`src/rtl/led_blinker_pkg.sv`:
```
// Shared encodings and helpers for the multi-channel LED blinker.
// Mode values match the cfg_mode field written by the register block.
package led_blinker_pkg;

  typedef enum logic [1:0] {
    MODE_OFF   = 2'd0,
    MODE_SOLID = 2'd1,
    MODE_BLINK = 2'd2,
    MODE_BURST = 2'd3
  } mode_e;

  typedef enum logic [2:0] {
    ST_IDLE   = 3'd0,
    ST_SOLID  = 3'd1,
    ST_ON_PH  = 3'd2,
    ST_OFF_PH = 3'd3,
    ST_DONE   = 3'd4
  } chan_state_e;

  // A programmed length of zero behaves as a length of one.
  function automatic int unsigned eff_len(input int unsigned len);
    return (len == 0) ? 1 : len;
  endfunction

endpackage

```
`src/rtl/led_blinker_chan.sv`:
```
// One LED channel: config registers, phase/burst counters and pattern FSM.
// led and done are registered and derived from the next state.
module led_blinker_chan
  import led_blinker_pkg::*;
#(
  parameter int unsigned CNT_W   = 8,
  parameter int unsigned BURST_W = 4
) (
  input  logic               clk,
  input  logic               clear,
  input  logic               tick,
  input  logic               we,
  input  logic [1:0]         cfg_mode,
  input  logic [CNT_W-1:0]   cfg_on,
  input  logic [CNT_W-1:0]   cfg_off,
  input  logic [BURST_W-1:0] cfg_burst,
  output logic               led,
  output logic               done
);

  chan_state_e        state_q, state_d;
  mode_e              mode_q, mode_d;
  logic [CNT_W-1:0]   on_q, on_d;
  logic [CNT_W-1:0]   off_q, off_d;
  logic [CNT_W-1:0]   cnt_q, cnt_d;
  logic [BURST_W-1:0] rem_q, rem_d;
  logic               led_q, led_d;
  logic               done_q, done_d;

  logic [CNT_W-1:0]   on_last;
  logic [CNT_W-1:0]   off_last;

  always_comb begin
    on_last  = CNT_W'(eff_len(32'(on_q)) - 1);
    off_last = CNT_W'(eff_len(32'(off_q)) - 1);

    state_d = state_q;
    mode_d  = mode_q;
    on_d    = on_q;
    off_d   = off_q;
    cnt_d   = cnt_q;
    rem_d   = rem_q;

    // A write overrides any phase end that coincides with it.
    if (we) begin
      mode_d = mode_e'(cfg_mode);
      on_d   = cfg_on;
      off_d  = cfg_off;
      cnt_d  = '0;
      rem_d  = BURST_W'(eff_len(32'(cfg_burst)));
      case (mode_e'(cfg_mode))
        MODE_OFF:   state_d = ST_IDLE;
        MODE_SOLID: state_d = ST_SOLID;
        default:    state_d = ST_ON_PH;
      endcase
    end else if (tick) begin
      case (state_q)
        ST_ON_PH: begin
          if (cnt_q == on_last) begin
            state_d = ST_OFF_PH;
            cnt_d   = '0;
          end else begin
            cnt_d = cnt_q + CNT_W'(1);
          end
        end
        ST_OFF_PH: begin
          if (cnt_q == off_last) begin
            cnt_d = '0;
            if (mode_q == MODE_BURST) begin
              rem_d   = rem_q - BURST_W'(1);
              state_d = (rem_q == BURST_W'(1)) ? ST_DONE : ST_ON_PH;
            end else begin
              state_d = ST_ON_PH;
            end
          end else begin
            cnt_d = cnt_q + CNT_W'(1);
          end
        end
        default: ;
      endcase
    end

    led_d  = (state_d == ST_SOLID) || (state_d == ST_ON_PH);
    done_d = (state_d == ST_DONE);
  end

  always_ff @(posedge clk) begin
    if (clear) begin
      state_q <= ST_IDLE;
      mode_q  <= MODE_OFF;
      on_q    <= '0;
      off_q   <= '0;
      cnt_q   <= '0;
      rem_q   <= '0;
      led_q   <= 1'b0;
      done_q  <= 1'b0;
    end else begin
      state_q <= state_d;
      mode_q  <= mode_d;
      on_q    <= on_d;
      off_q   <= off_d;
      cnt_q   <= cnt_d;
      rem_q   <= rem_d;
      led_q   <= led_d;
      done_q  <= done_d;
    end
  end

  assign led  = led_q;
  assign done = done_q;

endmodule

```
`src/rtl/led_blinker_multi.sv`:
```
// Multi-channel LED pattern generator: shared prescaler, write decode and
// N_CH independent channel FSMs.
module led_blinker_multi
  import led_blinker_pkg::*;
#(
  parameter int unsigned N_CH     = 4,
  parameter int unsigned CNT_W    = 8,
  parameter int unsigned BURST_W  = 4,
  parameter int unsigned PRESCALE = 1,
  localparam int unsigned CH_W    = (N_CH > 1) ? $clog2(N_CH) : 1
) (
  input  logic               clk,
  input  logic               clear,
  input  logic               enable,
  input  logic               cfg_we,
  input  logic [CH_W-1:0]    cfg_ch,
  input  logic [1:0]         cfg_mode,
  input  logic [CNT_W-1:0]   cfg_on,
  input  logic [CNT_W-1:0]   cfg_off,
  input  logic [BURST_W-1:0] cfg_burst,
  output logic [N_CH-1:0]    led_out,
  output logic [N_CH-1:0]    done
);

  localparam int unsigned PRE_W = (PRESCALE > 1) ? $clog2(PRESCALE) : 1;
  localparam logic [PRE_W-1:0] PRE_MAX = PRE_W'(PRESCALE - 1);

  logic [PRE_W-1:0] pre_q, pre_d;
  logic             tick;
  logic [N_CH-1:0]  we_ch;

  always_comb begin
    pre_d = pre_q;
    tick  = 1'b0;
    if (enable) begin
      if (pre_q == PRE_MAX) begin
        pre_d = '0;
        tick  = 1'b1;
      end else begin
        pre_d = pre_q + PRE_W'(1);
      end
    end
  end

  always_ff @(posedge clk) begin
    if (clear) begin
      pre_q <= '0;
    end else begin
      pre_q <= pre_d;
    end
  end

  // Channel indices at or beyond N_CH match no strobe, so such writes drop.
  always_comb begin
    we_ch = '0;
    if (cfg_we) begin
      for (int unsigned i = 0; i < N_CH; i++) begin
        if (cfg_ch == CH_W'(i)) begin
          we_ch[i] = 1'b1;
        end
      end
    end
  end

  for (genvar g = 0; g < N_CH; g++) begin : g_chan
    led_blinker_chan #(
      .CNT_W   (CNT_W),
      .BURST_W (BURST_W)
    ) u_chan (
      .clk       (clk),
      .clear     (clear),
      .tick      (tick),
      .we        (we_ch[g]),
      .cfg_mode  (cfg_mode),
      .cfg_on    (cfg_on),
      .cfg_off   (cfg_off),
      .cfg_burst (cfg_burst),
      .led       (led_out[g]),
      .done      (done[g])
    );
  end

endmodule

```
`config.mk`:
```
export PLATFORM = ihp-sg13g2
export DESIGN_NAME = led_blinker_multi
export DESIGN_NICKNAME = d
export VERILOG_FILES = /design/src/rtl/led_blinker_pkg.sv /design/src/rtl/led_blinker_chan.sv /design/src/rtl/led_blinker_multi.sv
export SDC_FILE = /design/constraint.sdc
export NUM_CORES = 1
export LEC_CHECK = 0
export BUFFER_PORTS_ARGS = -buffer_cell sg13g2_buf_4
export CORE_UTILIZATION = 35
export DETAILED_ROUTE_END_ITERATION = 12
export GPL_TIMING_DRIVEN = 0
export PLACE_DENSITY = 0.63
export SLEW_MARGIN = 20
export SYNTH_ARGS = -nofsm -noshare
export SYNTH_HDL_FRONTEND = slang
export SYNTH_HIERARCHICAL = 1
export SYNTH_SLANG_ARGS = --single-unit
```
`constraint.sdc`:
```
create_clock -name clk -period 2.52 [get_ports clk]
set_clock_uncertainty 0.05 [all_clocks]
set_input_delay 0.378 -clock clk [delete_from_list [all_inputs] [get_ports clk]]
set_output_delay 0.378 -clock clk [all_outputs]
set_load 0.005 [all_outputs]
```
`ihp-sg13g2_excerpts/config.mk`:
```
# Some lines of ihp-sg13g2/config.mk
# A value set with ?= is a default, which the design's own settings replace.
export DONT_USE_CELLS += \
sg13g2_lgcp_1 \
sg13g2_sighold \
sg13g2_slgcp_1 \
sg13g2_dfrbp_2
export CORE_MARGIN ?= 17.5
export PLACE_DENSITY ?= 0.65
export MIN_ROUTING_LAYER    ?= Metal2
export MAX_ROUTING_LAYER    ?= Metal5
```
`ihp-sg13g2_excerpts/tech.lef`:
```
# Some lines of ihp-sg13g2/lef/sg13g2_tech.lef
LAYER Metal2
  TYPE ROUTING ;
  DIRECTION VERTICAL ;
  PITCH 0.48 ;
  WIDTH 0.20 ;
END Metal2
LAYER Metal3
  TYPE ROUTING ;
  DIRECTION HORIZONTAL ;
  PITCH 0.42 ;
  WIDTH 0.20 ;
END Metal3
LAYER Metal4
  TYPE ROUTING ;
  DIRECTION VERTICAL ;
  PITCH 0.48 ;
  WIDTH 0.20 ;
END Metal4
LAYER Metal5
  TYPE ROUTING ;
  DIRECTION HORIZONTAL ;
  PITCH 0.42 ;
  WIDTH 0.20 ;
END Metal5
# Some lines of ihp-sg13g2/lef/sg13g2_stdcell.lef
SITE CoreSite
  CLASS CORE ;
  SIZE 0.48 BY 3.78 ;
END CoreSite
```
`ihp-sg13g2_excerpts/setRC.tcl`:
```
# Some lines of ihp-sg13g2/setRC.tcl
# Resistance in kohm and capacitance in pF, per um of wire. Final timing uses extracted values instead.
set_layer_rc -layer Metal2 -resistance 2.53519E-03 -capacitance 1.69121E-04
set_layer_rc -layer Metal3 -resistance 1.54329E-03 -capacitance 1.82832E-04
set_layer_rc -layer Metal4 -resistance 6.31424E-04 -capacitance 1.66454E-04
set_layer_rc -layer Metal5 -resistance 6.84051E-04 -capacitance 8.57431E-05
set_wire_rc -signal -resistance 2.07259E-03 -capacitance 1.73072E-04
set_wire_rc -clock -resistance 2.48603E-03 -capacitance 1.44812E-04
```
`ihp-sg13g2_excerpts/cells.lib`:
```
/* Parts of the Liberty data used for synthesis and timing (excerpt, values as in the source).
   Cells: for some kinds of gate, the type with the most instances after synthesis of run 1. It also
   covers part of the worst setup path after synthesis of run 1. Delay tables are given for some
   arcs of that path, cut to the rows and columns near its slews and loads. Where several tables fit
   an arc's edges, the slowest sets its delay; tables that set no delay on this path are left out.
   Further tables are examples, with their first few index points only. Everything else is left out.
   */
/* ihp-sg13g2/lib/sg13g2_stdcell_typ_1p20V_25C.lib */
library (sg13g2_stdcell_typ_1p20V_25C) {
  delay_model : table_lookup;
  capacitive_load_unit (1,pf);
  leakage_power_unit : "1pW";
  time_unit : "1ns";
  voltage_unit : "1V";
  nom_temperature : 25;
  nom_voltage : 1.2;
  operating_conditions (sg13g2_stdcell_typ_1p20V_25C) {
    process : 1;
    temperature : 25;
    voltage : 1.2;
  }
  lu_table_template (TIMING_DELAY_7x7ds1) {
    variable_1 : input_net_transition;
    variable_2 : total_output_net_capacitance;
  }
  power_lut_template (passive_POWER_7x1ds1) {
    variable_1 : input_transition_time;
  }
  cell (sg13g2_a21oi_1) {
    area : 9.072;
    cell_leakage_power : 114.477;
    pin (Y) {
      direction : "output";
      function : "!((A1*A2)+B1)";
      max_capacitance : 0.3;
    }
    pin (A1) {
      direction : "input";
      capacitance : 0.00301392;
    }
    pin (A2) {
      direction : "input";
      capacitance : 0.00304949;
    }
    pin (B1) {
      direction : "input";
      capacitance : 0.00287829;
    }
  }
  cell (sg13g2_a221oi_1) {
    area : 14.5152;
    pin (Y) {
      direction : "output";
      function : "!((A1*A2)+(B1*B2)+C1)";
      max_capacitance : 0.3;
      timing () {
        related_pin : "A2";
        timing_sense : negative_unate;
        timing_type : combinational;
        when : "(A1 * B1 * !B2 * !C1)";
        cell_rise (TIMING_DELAY_7x7ds1) {
          index_1 ("0.0186, 0.0966");
          index_2 ("0.001, 0.0234");
          values ( \
            "0.118621, 0.318279", \
            "0.148888, 0.349803" \
          );
        }
      }
    }
    pin (A1) {
      direction : "input";
      capacitance : 0.00296655;
    }
    pin (A2) {
      direction : "input";
      capacitance : 0.00300247;
    }
    pin (B1) {
      direction : "input";
      capacitance : 0.00292453;
    }
    pin (B2) {
      direction : "input";
      capacitance : 0.00302059;
    }
    pin (C1) {
      direction : "input";
      capacitance : 0.0028559;
    }
  }
  cell (sg13g2_dfrbpq_1) {
    area : 48.9888;
    cell_leakage_power : 510.516;
    pin (Q) {
      direction : "output";
      function : "IQ";
      max_capacitance : 0.3;
      timing () {
        related_pin : "CLK";
        timing_sense : non_unate;
        timing_type : rising_edge;
        cell_fall (TIMING_DELAY_7x7ds1) {
          index_1 ("0.0186, 0.0966");
          index_2 ("0.001, 0.0234");
          values ( \
            "0.154285, 0.209118", \
            "0.191894, 0.246853" \
          );
        }
      }
    }
    pin (CLK) {
      direction : "input";
      capacitance : 0.00276968;
      internal_power () {
        rise_power (passive_POWER_7x1ds1) {
          index_1 ("0.0186, 0.0966, 0.174");
          values ( \
            "0.0110468, 0.0106605, 0.0106869" \
          );
        }
      }
    }
    pin (D) {
      direction : "input";
      capacitance : 0.00141962;
    }
    pin (RESET_B) {
      direction : "input";
      capacitance : 0.00508666;
    }
    ff (IQ,IQN) {
      clear : "RESET_B'";
      clocked_on : "CLK";
      next_state : "D";
    }
  }
  cell (sg13g2_mux2_1) {
    area : 18.144;
    pin (X) {
      direction : "output";
      function : "(!S*A0)+(S*A1)";
      max_capacitance : 0.3;
      timing () {
        related_pin : "S";
        timing_sense : positive_unate;
        timing_type : combinational;
        when : "(!A0 * A1)";
        cell_fall (TIMING_DELAY_7x7ds1) {
          index_1 ("0.0186, 0.0966, 0.174");
          index_2 ("0.001, 0.0234, 0.039");
          values ( \
            "0.108231, 0.174103, 0.210186", \
            "0.13872, 0.20482, 0.241274", \
            "0.160688, 0.228133, 0.264794" \
          );
        }
      }
    }
    pin (A0) {
      direction : "input";
      capacitance : 0.00278055;
    }
    pin (A1) {
      direction : "input";
      capacitance : 0.00288461;
    }
    pin (S) {
      direction : "input";
      capacitance : 0.00505031;
    }
  }
  cell (sg13g2_nand2_1) {
    area : 7.2576;
    cell_leakage_power : 81.2456;
    pin (Y) {
      direction : "output";
      function : "!(A*B)";
      max_capacitance : 0.3;
    }
    pin (A) {
      direction : "input";
      capacitance : 0.00288593;
    }
    pin (B) {
      direction : "input";
      capacitance : 0.00297812;
    }
  }
  cell (sg13g2_nand4_1) {
    area : 10.8864;
    pin (Y) {
      direction : "output";
      function : "!(A*B*C*D)";
      max_capacitance : 0.3;
      timing () {
        related_pin : "B";
        timing_sense : negative_unate;
        timing_type : combinational;
        cell_fall (TIMING_DELAY_7x7ds1) {
          index_1 ("0.174, 0.3294, 0.6408");
          index_2 ("0.001, 0.0234");
          values ( \
            "0.115536, 0.311595", \
            "0.142168, 0.366828", \
            "0.179651, 0.458491" \
          );
        }
      }
    }
    pin (A) {
      direction : "input";
      capacitance : 0.00287103;
    }
    pin (B) {
      direction : "input";
      capacitance : 0.00301034;
    }
    pin (C) {
      direction : "input";
      capacitance : 0.00302907;
    }
    pin (D) {
      direction : "input";
      capacitance : 0.00299934;
    }
  }
  cell (sg13g2_nor2_1) {
    area : 7.2576;
    cell_leakage_power : 82.9235;
    pin (Y) {
      direction : "output";
      function : "!(A+B)";
      max_capacitance : 0.3;
    }
    pin (A) {
      direction : "input";
      capacitance : 0.00304068;
    }
    pin (B) {
      direction : "input";
      capacitance : 0.00291906;
    }
  }
  cell (sg13g2_nor4_2) {
    area : 21.7728;
    pin (Y) {
      direction : "output";
      function : "!(A+B+C+D)";
      max_capacitance : 0.6;
      timing () {
        related_pin : "A";
        timing_sense : negative_unate;
        timing_type : combinational;
        cell_rise (TIMING_DELAY_7x7ds1) {
          index_1 ("0.0186, 0.0966");
          index_2 ("0.001, 0.0468");
          values ( \
            "0.111204, 0.386114", \
            "0.13666, 0.41212" \
          );
        }
      }
    }
    pin (A) {
      direction : "input";
      capacitance : 0.00575888;
    }
    pin (B) {
      direction : "input";
      capacitance : 0.00571716;
    }
    pin (C) {
      direction : "input";
      capacitance : 0.00567206;
    }
    pin (D) {
      direction : "input";
      capacitance : 0.00553397;
    }
  }
}
```
### The excerpt's cells in the synthesized netlist of run 1

Cells by type
* nand2_1: number 176, area 1277.3 sq um
* dfrbpq_1: number 140, area 6858.4 sq um
* a21oi_1: number 133, area 1206.6 sq um
* nor2_1: number 85, area 616.9 sq um
* a221oi_1: number 28, area 406.4 sq um
* nor4_2: number 17, area 370.1 sq um
* nand4_1: number 14, area 152.4 sq um
* mux2_1: number 4, area 72.6 sq um
* types not in the excerpt (28): number 527, area 5241.3 sq um
* total: number 1124, area 16202.1 sq um

### Worst setup path after synthesis of run 1, arc by arc

No wires, ideal clock.

* path type: register -> register
* launch clock arrival: 0.0000 ns

Arcs
* dfrbpq_1: pins CLK -> Q, transitions rise -> fall, slew at the input 0.0000 ns, fanout 6, load 0.0198 pF, cell delay 0.1912 ns
* nor4_2: pins A -> Y, transitions fall -> rise, slew at the input 0.0683 ns, fanout 5, load 0.0178 pF, cell delay 0.2281 ns
* a21oi_2: pins A2 -> Y, transitions rise -> fall, slew at the input 0.2115 ns, fanout 1, load 0.0050 pF, cell delay 0.1038 ns
* mux2_1: pins S -> X, transitions fall -> fall, slew at the input 0.0573 ns, fanout 1, load 0.0030 pF, cell delay 0.1291 ns
* a221oi_1: pins A2 -> Y, transitions fall -> rise, slew at the input 0.0362 ns, fanout 4, load 0.0113 pF, cell delay 0.2172 ns
* nand4_1: pins B -> Y, transitions rise -> fall, slew at the input 0.2085 ns, fanout 3, load 0.0114 pF, cell delay 0.2151 ns
* o21ai_1: pins A1 -> Y, transitions fall -> rise, slew at the input 0.1807 ns, fanout 3, load 0.0092 pF, cell delay 0.1780 ns
* nor3_1: pins B -> Y, transitions rise -> fall, slew at the input 0.1390 ns, fanout 1, load 0.0058 pF, cell delay 0.0811 ns
* nor4_2: pins A -> Y, transitions fall -> rise, slew at the input 0.0563 ns, fanout 1, load 0.0014 pF, cell delay 0.1260 ns

* arrival time: 1.4697 ns
* required time: 2.3355 ns
* slack: 0.8658 ns

==> summary.txt, run 1 <==
Clock network
  • Worst-Skew Late Latency: 0.38 ns
  • Clk root buf: buf_8
  • Post-cts resize count: 0
  • H-tree depth: 5
  • Clk pin slew, worst setup/hold paths: 0.03 ns
  • Cts hold-fix bufs: 0
  • Clock Sinks: 140
  • CTS max path bufs: 3
  • Setup bufs post-CTS: 0
  • CTS tree: done
  • Num CTS Buffers: 49

Placement
  • Hpwl dp: 26,200 um
  • Post-place instance area: 0.0180 mm2
  • Post-place setup slack: 0.459 ns
  • # placed instances: 1,343
  • Buffers on Ports: 35
  • Routability Congestion: 0.467

Synthesis
  • Synth Warn #: 7
  • Register area share after synthesis: 0.423
  • Post-synthesis cell count: 1,124
  • Synth area leader: dfrbpq_1
  • Number of synthesized register bits: 140
  • Netlist cell types: 36
  • Share of the synthesized area in the top cell type: 0.423
  • Top_reg_cell synth: dfrbpq_1
  • Synth top area cells: dfrbpq_1 42%, nand2_1 7.9%, a21oi_1 7.4%
  • Synth top cells by count: 176 x nand2_1, 140 x dfrbpq_1, 133 x a21oi_1
  • Mapped Avg Cell Area: 14.4 um2
  • Most numerous cell in the Yosys netlist: nand2_1
  • Mapped Area: 0.0162 mm2

Route
  • Via density: 6.05
  • Antenna viol nets, final: 0
  • Final wirelength: 34,700 um
  • WL/cell: 24.7 um
  • Drt pass-1 iters: 4
  • DRT iter0 DRCs: 431
  • Detailed-route via count: 8,490
  • DR DRC count: 0
  • Metal3 routed WL: 15,100 um
  • Wl on Metal2: 18,500 um
  • DR WL Metal4: 1110 um

Floorplan
  • Well Taps: 0
  • Initial Util: 0.357
  • Core box area: 0.0454 mm2
  • Die width: 250 um
  • Die Height: 250 um
  • Die ar.: 0.0626 mm2
  • IO Count: 36
  • Row cnt: 56

Final layout
  • Final core occ: 0.432
  • Post-Layout Inst Area: 0.0196 mm2
  • Synth-to-layout area growth: 21.1%
  • Number of diodes: 0
  • Layout net count: 1,422
  • Fraction of layout instances using a drive strength above 1: 0.0840
  • Non-Filler Instances: 1,404

STA
  • Slew @ Worst Pin: 0.408 ns
  • Final max-slew violation count: 0
  • Fin Setup TNS: 0 ns
  • Hold Slack: 0.164 ns
  • Final period utilization: 0.843
  • Hold Fails Final Rpt: 0
  • RSZ-0062 raised after global routing: no
  • Slew margin rel.: 0.837
  • Max-fanout violation count: 1
  • Minimum clock period: 2.12 ns
  • Final setup viols: 0
  • PnR worst setup slack: 0.395 ns
  • Highest clock rate: 471 MHz

Global route
  • Layer with the highest usage: Metal2
  • Grt ovf: 0
  • Metal4 Resource Use GR: 0.00216
  • Initial antenna violation count: 0
  • Global-route wire length before repair: 54,700 um
  • Metal3 Resource Use GR: 0.119
  • Largest net degree at the start of global routing: 17
  • Number of global-route vias before repair: 8,468
  • Metal2 Usage GRT: 0.182
  • Gr usage total: 0.0742

Setup path
  • Critical path launch point type: flip-flop
  • Crit-path leading delay family: simple AND/OR/NAND/NOR gates
  • CP Max Fanout: 7
  • CP peak stage delay: 0.31 ns
  • Worst Setup End Kind: flip-flop
  • Worst EP required: 2.68 ns
  • Slowest-stage cell, CP: nand4_1
  • Crit path cell chain: nor4_2 > a21oi_2 > mux2_1 > a221oi_1 > nand4_1 > o21ai_1 > o21ai_1 > nor4_2
  • Crit path buf inv count: 0
  • Arr. time, crit path: 2.29 ns
  • Critical path type: flip-flop to flip-flop

Run status
  • Violated checks: max-fanout violations
  • Status: complete, but fails checks

Worst hold path
  • Tightest Hold Check Type: input pin to flip-flop

Power and ir drop
  • Tot Pwr: 6.35 mW
  • Leak Pwr: 1690 nW
  • Pwr dens: 324 mW/mm2
  • VDD IR max: 9.00 mV

Run
  • MaxCap Viol Count: 0
-- final timing paths --
check	start	end	slack, ns	cells after the start
worst max-delay path	g_chan[0].u_chan/off_q[5]$_SDFFE_PP0P_	g_chan[0].u_chan/done$_SDFF_PP0_	0.40	8
worst min-delay path	cfg_off[0]	g_chan[1].u_chan/off_q[0]$_SDFFE_PP0P_	0.16	3
worst max register to register	g_chan[0].u_chan/off_q[5]$_SDFFE_PP0P_	g_chan[0].u_chan/done$_SDFF_PP0_	0.40	8
worst min register to register	g_chan[1].u_chan/mode_q[1]$_SDFFE_PP0P_	g_chan[1].u_chan/mode_q[1]$_SDFFE_PP0P_	0.25	2
-- report_power, final --
part	total [mW]	switching, mW	internal (mW)
Clock	2.74	0.842	1.90
Sequential	3.13	0.0442	3.09
Combinational	0.484	0.291	0.193
Total	6.35	1.18	5.17
-- sequential cells by signal, indices dropped and copies added, names as in the netlist --
register               cells
g_chan.u_chan/mode_q       8
g_chan.u_chan/state_q     12
g_chan.u_chan/cnt_q       32
g_chan.u_chan/done         4
g_chan.u_chan/off_q       32
g_chan.u_chan/led          4
g_chan.u_chan/rem_q       16
g_chan.u_chan/on_q        32
-- tightest hold or removal path, cell delays in order --
cell and delay [ns]:
buf_4 0.08, nand2_1 0.05, a21oi_1 0.05
-- cells by family (layout without fill, tap and decap cells) --
group / after synthesis / in the layout / share of synthesized area
DFF: 140 / 140 / 0.423
AOI/OAI and AO/OA: 251 / 251 / 0.154
muxes: 6 / 6 / 0.00694
xor gates and xnor gates: 49 / 49 / 0.0439
other: 4 / 140 / 0.00179
and+or+nand+nor: 569 / 569 / 0.328
buffers and inverters: 105 / 249 / 0.0422
-- metal layers --
metal,share of wire,vias to the layer above
Metal1,-,4470
Metal5,0,-
Metal3,0.44,180
Metal4,0.032,0
Metal2,0.53,3840
-- layout by cell type (no fill, tap or decap), types with 4 or more instances in the layout --
master,instances
a21o_1,9
dfrbpq_1,140
a22oi_1,12
buf_16,16
a221oi_1,28
nand3b_1,6
nand4_1,14
nor4_1,24
xor2_1,15
or2_1,17
buf_4,38
nand2_1,176
a21oi_1,133
buf_1,91
o21ai_1,66
or3_1,25
nor3_1,62
nand2b_1,9
nor2_1,85
nor4_2,17
nor2b_1,26
mux2_1,4
and3_1,10
and2_1,42
or4_1,7
inv_1,69
buf_8,33
nand3_1,21
and4_1,21
tiehi,140
xnor2_1,34
-- cell type report --
cell class              count  area [um2]
plain buffers              46         356
clock inverters            12        65.3
repair buffers             83         856
flip-flops and latches    140        6860
multi-input cells         875        8630
inverters                  59         328
fillers                  2856       25800
tie cells                 140        1020
clock buffers              49        1500
Note: power is estimated with default switching activity, not from simulation.
==> inputs of run 2 (changes only) <==
--- a/config.mk
+++ b/config.mk
@@ -9,7 +9,7 @@
 export CORE_UTILIZATION = 35
 export DETAILED_ROUTE_END_ITERATION = 12
 export GPL_TIMING_DRIVEN = 0
-export PLACE_DENSITY = 0.63
+export PLACE_DENSITY = 0.65
 export SLEW_MARGIN = 20
 export SYNTH_ARGS = -nofsm -noshare
 export SYNTH_HDL_FRONTEND = slang
==> constraint.sdc (replaced) <==
create_clock -name clk -period 1.8 [get_ports clk]
set_clock_uncertainty 0.05 [all_clocks]
set_input_delay 0.27 -clock clk [delete_from_list [all_inputs] [get_ports clk]]
set_output_delay 0.27 -clock clk [all_outputs]
set_load 0.005 [all_outputs]
==> run 2 against run 1 <==
Net effect: the run ends with max-fanout violations, negative setup slack unresolved; setup slack lost 0.48 ns; sequential cell count unchanged; sequential power increased by 40%; hold slack got worse by 0.11 ns; largest power group unchanged.
==> summary.txt, run 2 (synthesis gave the netlist of run 1 again) <==
Final layout
  • Layout net count: 1,513 (was 1,422)
  • Commonest non-fill, non-tap cell in the layout: nand2_1 (unchanged)
  • Largest regs: g_chan.u_chan/cnt_q: 32 flops, g_chan.u_chan/off_q: 32 flops, g_chan.u_chan/on_q: 32 flops (unchanged)
  • Multi-input gate area: 0.00898 mm2 (was 0.00863 mm2)
  • Register Area: 0.00690 mm2 (was 0.00686 mm2)
  • Post-Layout Inst Area: 0.0209 mm2 (was 0.0196 mm2)
  • Number of diodes: 0 (unchanged)
  • # fillers: 2,759 (was 2,856)
  • Synth-to-layout area growth: 28.9% (was 21.1%)
  • Non-Filler Instances: 1,495 (was 1,404)
  • Most frequent cells in the layout: 175 x nand2_1, 143 x buf_1, 140 x tiehi, 129 x a21oi_1, 119 x dfrbpq_1 (was 176 x nand2_1, 140 x dfrbpq_1, 140 x tiehi, 133 x a21oi_1, 91 x buf_1)
  • Fraction of layout instances using a drive strength above 1: 0.147 (was 0.0840)
  • Final core occ: 0.460 (was 0.432)

Run
  • MaxCap Viol Count: 0 (unchanged)

Power and ir drop
  • Pwr dens: 431 mW/mm2 (was 324 mW/mm2)
  • VDD IR max: 13.9 mV (was 9.00 mV)
  • Leak Pwr: 1630 nW (was 1690 nW)

Global route
  • Metal3 Resource Use GR: 0.119 (about the same)
  • Gr usage total: 0.0753 (was 0.0742)
  • Initial antenna violation count: 0 (unchanged)
  • Metal4 Resource Use GR: 0.000139 (was 0.00216)
  • Layer with the highest usage: Metal2 (unchanged)
  • Grt ovf: 0 (unchanged)
  • Largest net degree at the start of global routing: 17 (unchanged)
  • Global-route wire length before repair: 55,700 um (was 54,700 um)
  • Metal2 Usage GRT: 0.189 (was 0.182)
  • Number of global-route vias before repair: 8,704 (was 8,468)

Clock network
  • CTS max path bufs: 3 (unchanged)
  • Clk pin slew, worst setup/hold paths: 0.03 ns (about the same)
  • Num CTS Buffers: 49 (unchanged)
  • H-tree depth: 5 (unchanged)
  • Clock Sinks: 140 (unchanged)
  • Worst-Skew Late Latency: 0.37 ns (was 0.38 ns)
  • CTS tree: done (unchanged)
  • Clk root buf: buf_8 (unchanged)

Setup path
  • Critical path launch point type: flip-flop (unchanged)
  • Crit path cell chain: or4_1 > a21oi_1 > o21ai_1 > a221oi_1 > buf_2 > nand4_1 > o21ai_1 > buf_2 > nor3_2 > nor4_2 (was nor4_2 > a21oi_2 > mux2_1 > a221oi_1 > nand4_1 > o21ai_1 > o21ai_1 > nor4_2)
  • CP Max Fanout: 6 (was 7)
  • Worst Setup End Kind: flip-flop (unchanged)
  • Critical path type: flip-flop to flip-flop (unchanged)
  • Cell depth of the worst flop-to-flop path: 10 (was 8)
  • Slowest-stage cell, CP: or4_1 (was nand4_1)
  • Worst EP required: 1.97 ns (was 2.68 ns)
  • CP peak stage delay: 0.27 ns (was 0.31 ns)
  • Arr. time, crit path: 2.06 ns (was 2.29 ns)

STA
  • PnR worst setup slack: -0.0882 ns (was 0.395 ns)
  • Slew @ Worst Pin: 0.301 ns (was 0.408 ns)
  • Hold Fails Final Rpt: 0 (unchanged)
  • Max-fanout violation count: 1 (unchanged)
  • Final setup viols: 12 (was 0)
  • Minimum clock period: 1.89 ns (was 2.12 ns)
  • Slew margin rel.: 0.880 (was 0.837)
  • Highest clock rate: 530 MHz (was 471 MHz)
  • Hold Slack: 0.0584 ns (was 0.164 ns)
  • Final period utilization: 1.05 (was 0.843)
  • RSZ-0062 raised after global routing: yes (was no)
  • Final max-slew violation count: 0 (unchanged)

Placement
  • Buffers on Ports: 35 (unchanged)
  • # placed instances: 1,343 (unchanged)
  • Routability Congestion: 0.453 (was 0.467)
  • Hpwl dp: 26,200 um (about the same)
  • Post-place instance area: 0.0180 mm2 (unchanged)

Route
  • DRT iter0 DRCs: 533 (was 431)
  • WL/cell: 24.6 um (was 24.7 um)
  • Detailed-route via count: 9,064 (was 8,490)
  • Via density: 6.06 (was 6.05)
  • DR WL Metal4: 1390 um (was 1110 um)
  • Wl on Metal2: 20,000 um (was 18,500 um)
  • Antenna viol nets, final: 0 (unchanged)
  • Final wirelength: 36,800 um (was 34,700 um)
  • Metal3 routed WL: 15,400 um (was 15,100 um)
  • Drt pass-1 iters: 5 (was 4)
  • DR DRC count: 0 (unchanged)

Worst hold path
  • Hold depth: 3 (unchanged)
  • Tightest Hold Check Type: input pin to flip-flop (unchanged)

Floorplan
  • Core box area: 0.0454 mm2 (unchanged)
  • Row cnt: 56 (unchanged)
  • Initial Util: 0.357 (unchanged)
  • Die Height: 250 um (unchanged)
  • IO Count: 36 (unchanged)
  • Die ar.: 0.0626 mm2 (unchanged)
  • Die width: 250 um (unchanged)
  • Well Taps: 0 (unchanged)

Run status
  • Violated checks: max-fanout violations, negative setup slack (was max-fanout violations)
  • Status: complete, but fails checks (unchanged)
==> run 2: power by group <==
part	switching, mW	total (mW)	internal [mW]
combinational	0.454	0.821	0.367
clock	1.14	3.80	2.65
sequential	0.0682	4.39	4.33
total	1.67	9.01	7.34
==> run 2: worst max-delay path, delay by kind of cell, from the launching register on <==
family | cells | cell delay (ns)
and+or+nand+nor | 4 | 0.64
DFF | 1 | 0.24
buffers and inverters | 2 | 0.26
AOI/OAI and AO/OA | 4 | 0.55
==> run 2: layout make-up <==
type | instances | area share
Sequential cell | 140 | 0.330
Clock inverter | 12 | 0.00313
Multi-Input combinational cell | 875 | 0.430
Inverter | 59 | 0.0157
Buffer | 40 | 0.0150
Timing Repair Buffer | 180 | 0.0856
Tie cell | 140 | 0.0486
Clock buffer | 49 | 0.0720
==> run 2: worst paths after layout <==
path / startpoint / endpoint / slack [ns]
worst max register to register: g_chan[1].u_chan/off_q[1]$_SDFFE_PP0P_ / g_chan[1].u_chan/led$_SDFF_PP0_ / -0.09
worst max-delay path: g_chan[1].u_chan/off_q[1]$_SDFFE_PP0P_ / g_chan[1].u_chan/led$_SDFF_PP0_ / -0.09
worst min register to register: g_chan[3].u_chan/mode_q[0]$_SDFFE_PP0P_ / g_chan[3].u_chan/mode_q[0]$_SDFFE_PP0P_ / 0.25
worst min-delay path: cfg_off[2] / g_chan[1].u_chan/off_q[2]$_SDFFE_PP0P_ / 0.06
==> run 2: routing by layer <==
layer   share of wire  vias to the layer above
Metal1              -                     4660
Metal5        0.00079                        -
Metal2           0.54                     4156
Metal3           0.42                      246
Metal4          0.038                        2
==> run 2: what timing repair did <==
action / in CTS / in global routing
setup buffers: 33 / 62
hold endpoints to repair: 0 / 4
hold buffers: 0 / 4
pin swaps: 46 / 67
gates resized for setup: 42 / 59
setup endpoints to repair: 52 / 60
==> run 2: through the flow <==
| step | setup TNS (ns) | worst slack, ns | total power, mW |
|---|---|---|---|
| 6_report | -0.432 | -0.0882 | 9.01 |
| 2_1_floorplan | 0 | 0.146 | 4.85 |
| 3_5_place_dp | -3.77 | -0.261 | 5.08 |
| 5_1_grt | -2.97 | -0.205 | 9.32 |
| 4_1_cts | -0.0655 | -0.0385 | 8.95 |
| 3_3_place_gp | -1.66 | -0.192 | 5.05 |
==> inputs of run 3 (changes only) <==
--- a/config.mk
+++ b/config.mk
@@ -8,7 +8,6 @@
 export BUFFER_PORTS_ARGS = -buffer_cell sg13g2_buf_4
 export CORE_UTILIZATION = 35
 export DETAILED_ROUTE_END_ITERATION = 12
-export GPL_TIMING_DRIVEN = 0
 export PLACE_DENSITY = 0.65
 export SLEW_MARGIN = 20
 export SYNTH_ARGS = -nofsm -noshare
==> run 3 against run 2 <==
Net effect: the flow still finishes with violations (max-fanout violations, negative setup slack); combinational power decreased by 6.9%; sequential cell count stayed put; critical path depth up 1; via count fell by 2.4%; final area down 2.9%; clock power about the same; register-to-register slack about the same; global-route usage shrank 0.28 points; sequential share of layout area up 0.90 points; non-clock buffer count down 33; highest routed layer unchanged.
==> summary.txt, run 3 (synthesis gave the netlist of run 1 again) <==
Global route
  • Initial antenna violation count: 0 (unchanged)
  • Number of global-route vias before repair: 8,517 (was 8,704)
  • Grt ovf: 0 (unchanged)
  • Largest net degree at the start of global routing: 17 (unchanged)
  • Gr usage total: 0.0725 (was 0.0753)
  • Global-route wire length before repair: 53,900 um (was 55,700 um)

Clock network
  • CTS tree: done (unchanged)
  • Num CTS Buffers: 49 (unchanged)
  • Clk root buf: buf_8 (unchanged)
  • CTS max path bufs: 3 (unchanged)
  • Clock Sinks: 140 (unchanged)
  • H-tree depth: 5 (unchanged)
  • Worst-Skew Late Latency: 0.38 ns (was 0.37 ns)
  • Clk pin slew, worst setup/hold paths: 0.03 ns (about the same)
  • Cts hold-fix bufs: 0 (unchanged)

Run status
  • Status: complete, but fails checks (unchanged)
  • Violated checks: max-fanout violations, negative setup slack (unchanged)

STA
  • Minimum clock period: 1.89 ns (about the same)
  • Slew @ Worst Pin: 0.371 ns (was 0.301 ns)
  • Fin Setup TNS: -0.304 ns (was -0.432 ns)
  • Final setup viols: 8 (was 12)
  • Final max-slew violation count: 0 (unchanged)
  • Hold Slack: 0.0494 ns (was 0.0584 ns)
  • Max-fanout violation count: 1 (unchanged)
  • Highest clock rate: 528 MHz (was 530 MHz)
  • RSZ-0062 raised after global routing: yes (unchanged)
  • Hold Fails Final Rpt: 0 (unchanged)
  • PnR worst setup slack: -0.0931 ns (was -0.0882 ns)
  • Final period utilization: 1.05 (about the same)
  • Slew margin rel.: 0.852 (was 0.880)

Floorplan
  • IO Count: 36 (unchanged)
  • Initial Util: 0.357 (unchanged)
  • Core box area: 0.0454 mm2 (unchanged)
  • Die Height: 250 um (unchanged)
  • Row cnt: 56 (unchanged)
  • Die ar.: 0.0626 mm2 (unchanged)
  • Well Taps: 0 (unchanged)
  • Die width: 250 um (unchanged)

Final layout
  • Multi-input gate area: 0.00885 mm2 (was 0.00898 mm2)
  • Layout net count: 1,480 (was 1,513)
  • Largest regs: g_chan.u_chan/cnt_q: 32 flops, g_chan.u_chan/off_q: 32 flops, g_chan.u_chan/on_q: 32 flops (unchanged)
  • Commonest non-fill, non-tap cell in the layout: nand2_1 (unchanged)
  • Most frequent cells in the layout: 176 x nand2_1, 140 x tiehi, 137 x buf_1, 130 x dfrbpq_1, 129 x a21oi_1 (was 175 x nand2_1, 143 x buf_1, 140 x tiehi, 129 x a21oi_1, 119 x dfrbpq_1)
  • # fillers: 2,763 (was 2,759)
  • Number of diodes: 0 (unchanged)
  • Fraction of layout instances using a drive strength above 1: 0.114 (was 0.147)
  • Non-Filler Instances: 1,462 (was 1,495)
  • Register Area: 0.00688 mm2 (was 0.00690 mm2)
  • Synth-to-layout area growth: 25.2% (was 28.9%)
  • Final core occ: 0.447 (was 0.460)

Worst hold path
  • Hold Path End: g_chan[1].u_chan/on_q[0]$_SDFFE_PP0P_ (was g_chan[1].u_chan/off_q[2]$_SDFFE_PP0P_)
  • Hold Startpoint: cfg_on[0] (was cfg_off[2])
  • Tightest Hold Check Type: input pin to flip-flop (unchanged)
  • Hold depth: 3 (unchanged)

Route
  • Detailed-route via count: 8,846 (was 9,064)
  • Drt pass-1 iters: 5 (unchanged)
  • Antenna viol nets, final: 0 (unchanged)
  • Final wirelength: 34,600 um (was 36,800 um)
  • DR DRC count: 0 (unchanged)
  • WL/cell: 23.6 um (was 24.6 um)
  • DRT iter0 DRCs: 726 (was 533)
  • Via density: 6.05 (was 6.06)

Setup path
  • CP Max Fanout: 6 (unchanged)
  • Worst EP required: 1.98 ns (was 1.97 ns)
  • Reg-to-reg slack, setup: -0.09 ns (about the same)
  • Critical path launch point type: flip-flop (unchanged)
  • Cell depth of the worst flop-to-flop path: 11 (was 10)
  • Worst Setup End Kind: flip-flop (unchanged)
  • Crit path launch: g_chan[2].u_chan/off_q[2]$_SDFFE_PP0P_ (was g_chan[1].u_chan/off_q[1]$_SDFFE_PP0P_)
  • Arr. time, crit path: 2.07 ns (was 2.06 ns)
  • Worst R2R End: g_chan[2].u_chan/led$_SDFF_PP0_ (was g_chan[1].u_chan/led$_SDFF_PP0_)
  • Critical path type: flip-flop to flip-flop (unchanged)
  • FF-to-FF Start: g_chan[2].u_chan/off_q[2]$_SDFFE_PP0P_ (was g_chan[1].u_chan/off_q[1]$_SDFFE_PP0P_)

Run
  • MaxCap Viol Count: 0 (unchanged)

Power and ir drop
  • Leak Pwr: 1660 nW (was 1630 nW)
  • Pwr dens: 442 mW/mm2 (was 431 mW/mm2)
  • VDD IR max: 8.82 mV (was 13.9 mV)
  • Tot Pwr: 8.96 mW (was 9.01 mW)

Placement
  • # placed instances: 1,360 (was 1,343)
  • Hpwl dp: 25,200 um (was 26,200 um)
  • Buffers on Ports: 35 (unchanged)
  • Routability Congestion: 0.454 (was 0.453)
==> run 3: changes by cell type in the layout (fill, tap and decap cells not counted), sizes merged <==
cell,before,now
buf,265,236
dlygate4sd3,4,0
==> run 3: per-layer routing <==
layer | track usage | wire length, um
Metal2 | 0.184 | 18700
Metal3 | 0.113 | 14600
Metal4 | 0.000139 | 1240
Metal5 | 0 | 16
==> run 3: repair_timing <==
action                     CTS  global route
resized for setup            3            41
pin swaps                    9            50
setup buffers                6            35
setup endpoints to repair    4            53
==> run 3: stage by stage <==
| step | setup slack, ns | cell area (um2) |
|---|---|---|
| floorplan | 0.146 | 17200 |
| global placement | 0.00405 | 18200 |
| detailed placement | -0.0516 | 18200 |
| CTS | 0.000765 | 19800 |
| global route | -0.208 | 20300 |
| finish | -0.0931 | 20300 |
==> run 3: area by class of cell <==
class                      instances  area share
clock buffer                      49      0.0742
clock inverter                    12     0.00322
inverter                          59      0.0162
multi-input combinational        875       0.436
sequential                       140       0.339
tie                              140      0.0501
timing repair buffer             187      0.0808
==> run 3: worst max path at each step <==
| stage | to | slack (ns) | cells after the start |
|---|---|---|---|
| after floorplan | g_chan[0].u_chan/led$_SDFF_PP0_ | 0.15 | 8 |
| after global placement | g_chan[0].u_chan/done$_SDFF_PP0_ | 0.004 | 7 |
| after detailed placement | g_chan[0].u_chan/done$_SDFF_PP0_ | -0.05 | 7 |
| after CTS | g_chan[0].u_chan/rem_q[3]$_SDFFE_PP0P_ | 0.0008 | 10 |
| after global routing | g_chan[2].u_chan/led$_SDFF_PP0_ | -0.21 | 10 |
| final | g_chan[2].u_chan/led$_SDFF_PP0_ | -0.09 | 11 |
==> run 3: critical path, stage by stage (launching register included) <==
cell and delay, ns:
dfrbpq_1 0.22, or4_1 0.29, a21oi_1 0.12, o21ai_1 0.09, a221oi_1 0.15, buf_2 0.13
buf_1 0.09, nand4_1 0.10, a221oi_1 0.25, buf_1 0.14, nor3_2 0.04, nor4_2 0.08
==> run 3: power by group <==
part	internal (mW)	switching [mW]	total [mW]
logic	0.325	0.440	0.764
clock network	2.65	1.17	3.82
registers	4.32	0.0540	4.38
total	7.30	1.66	8.96
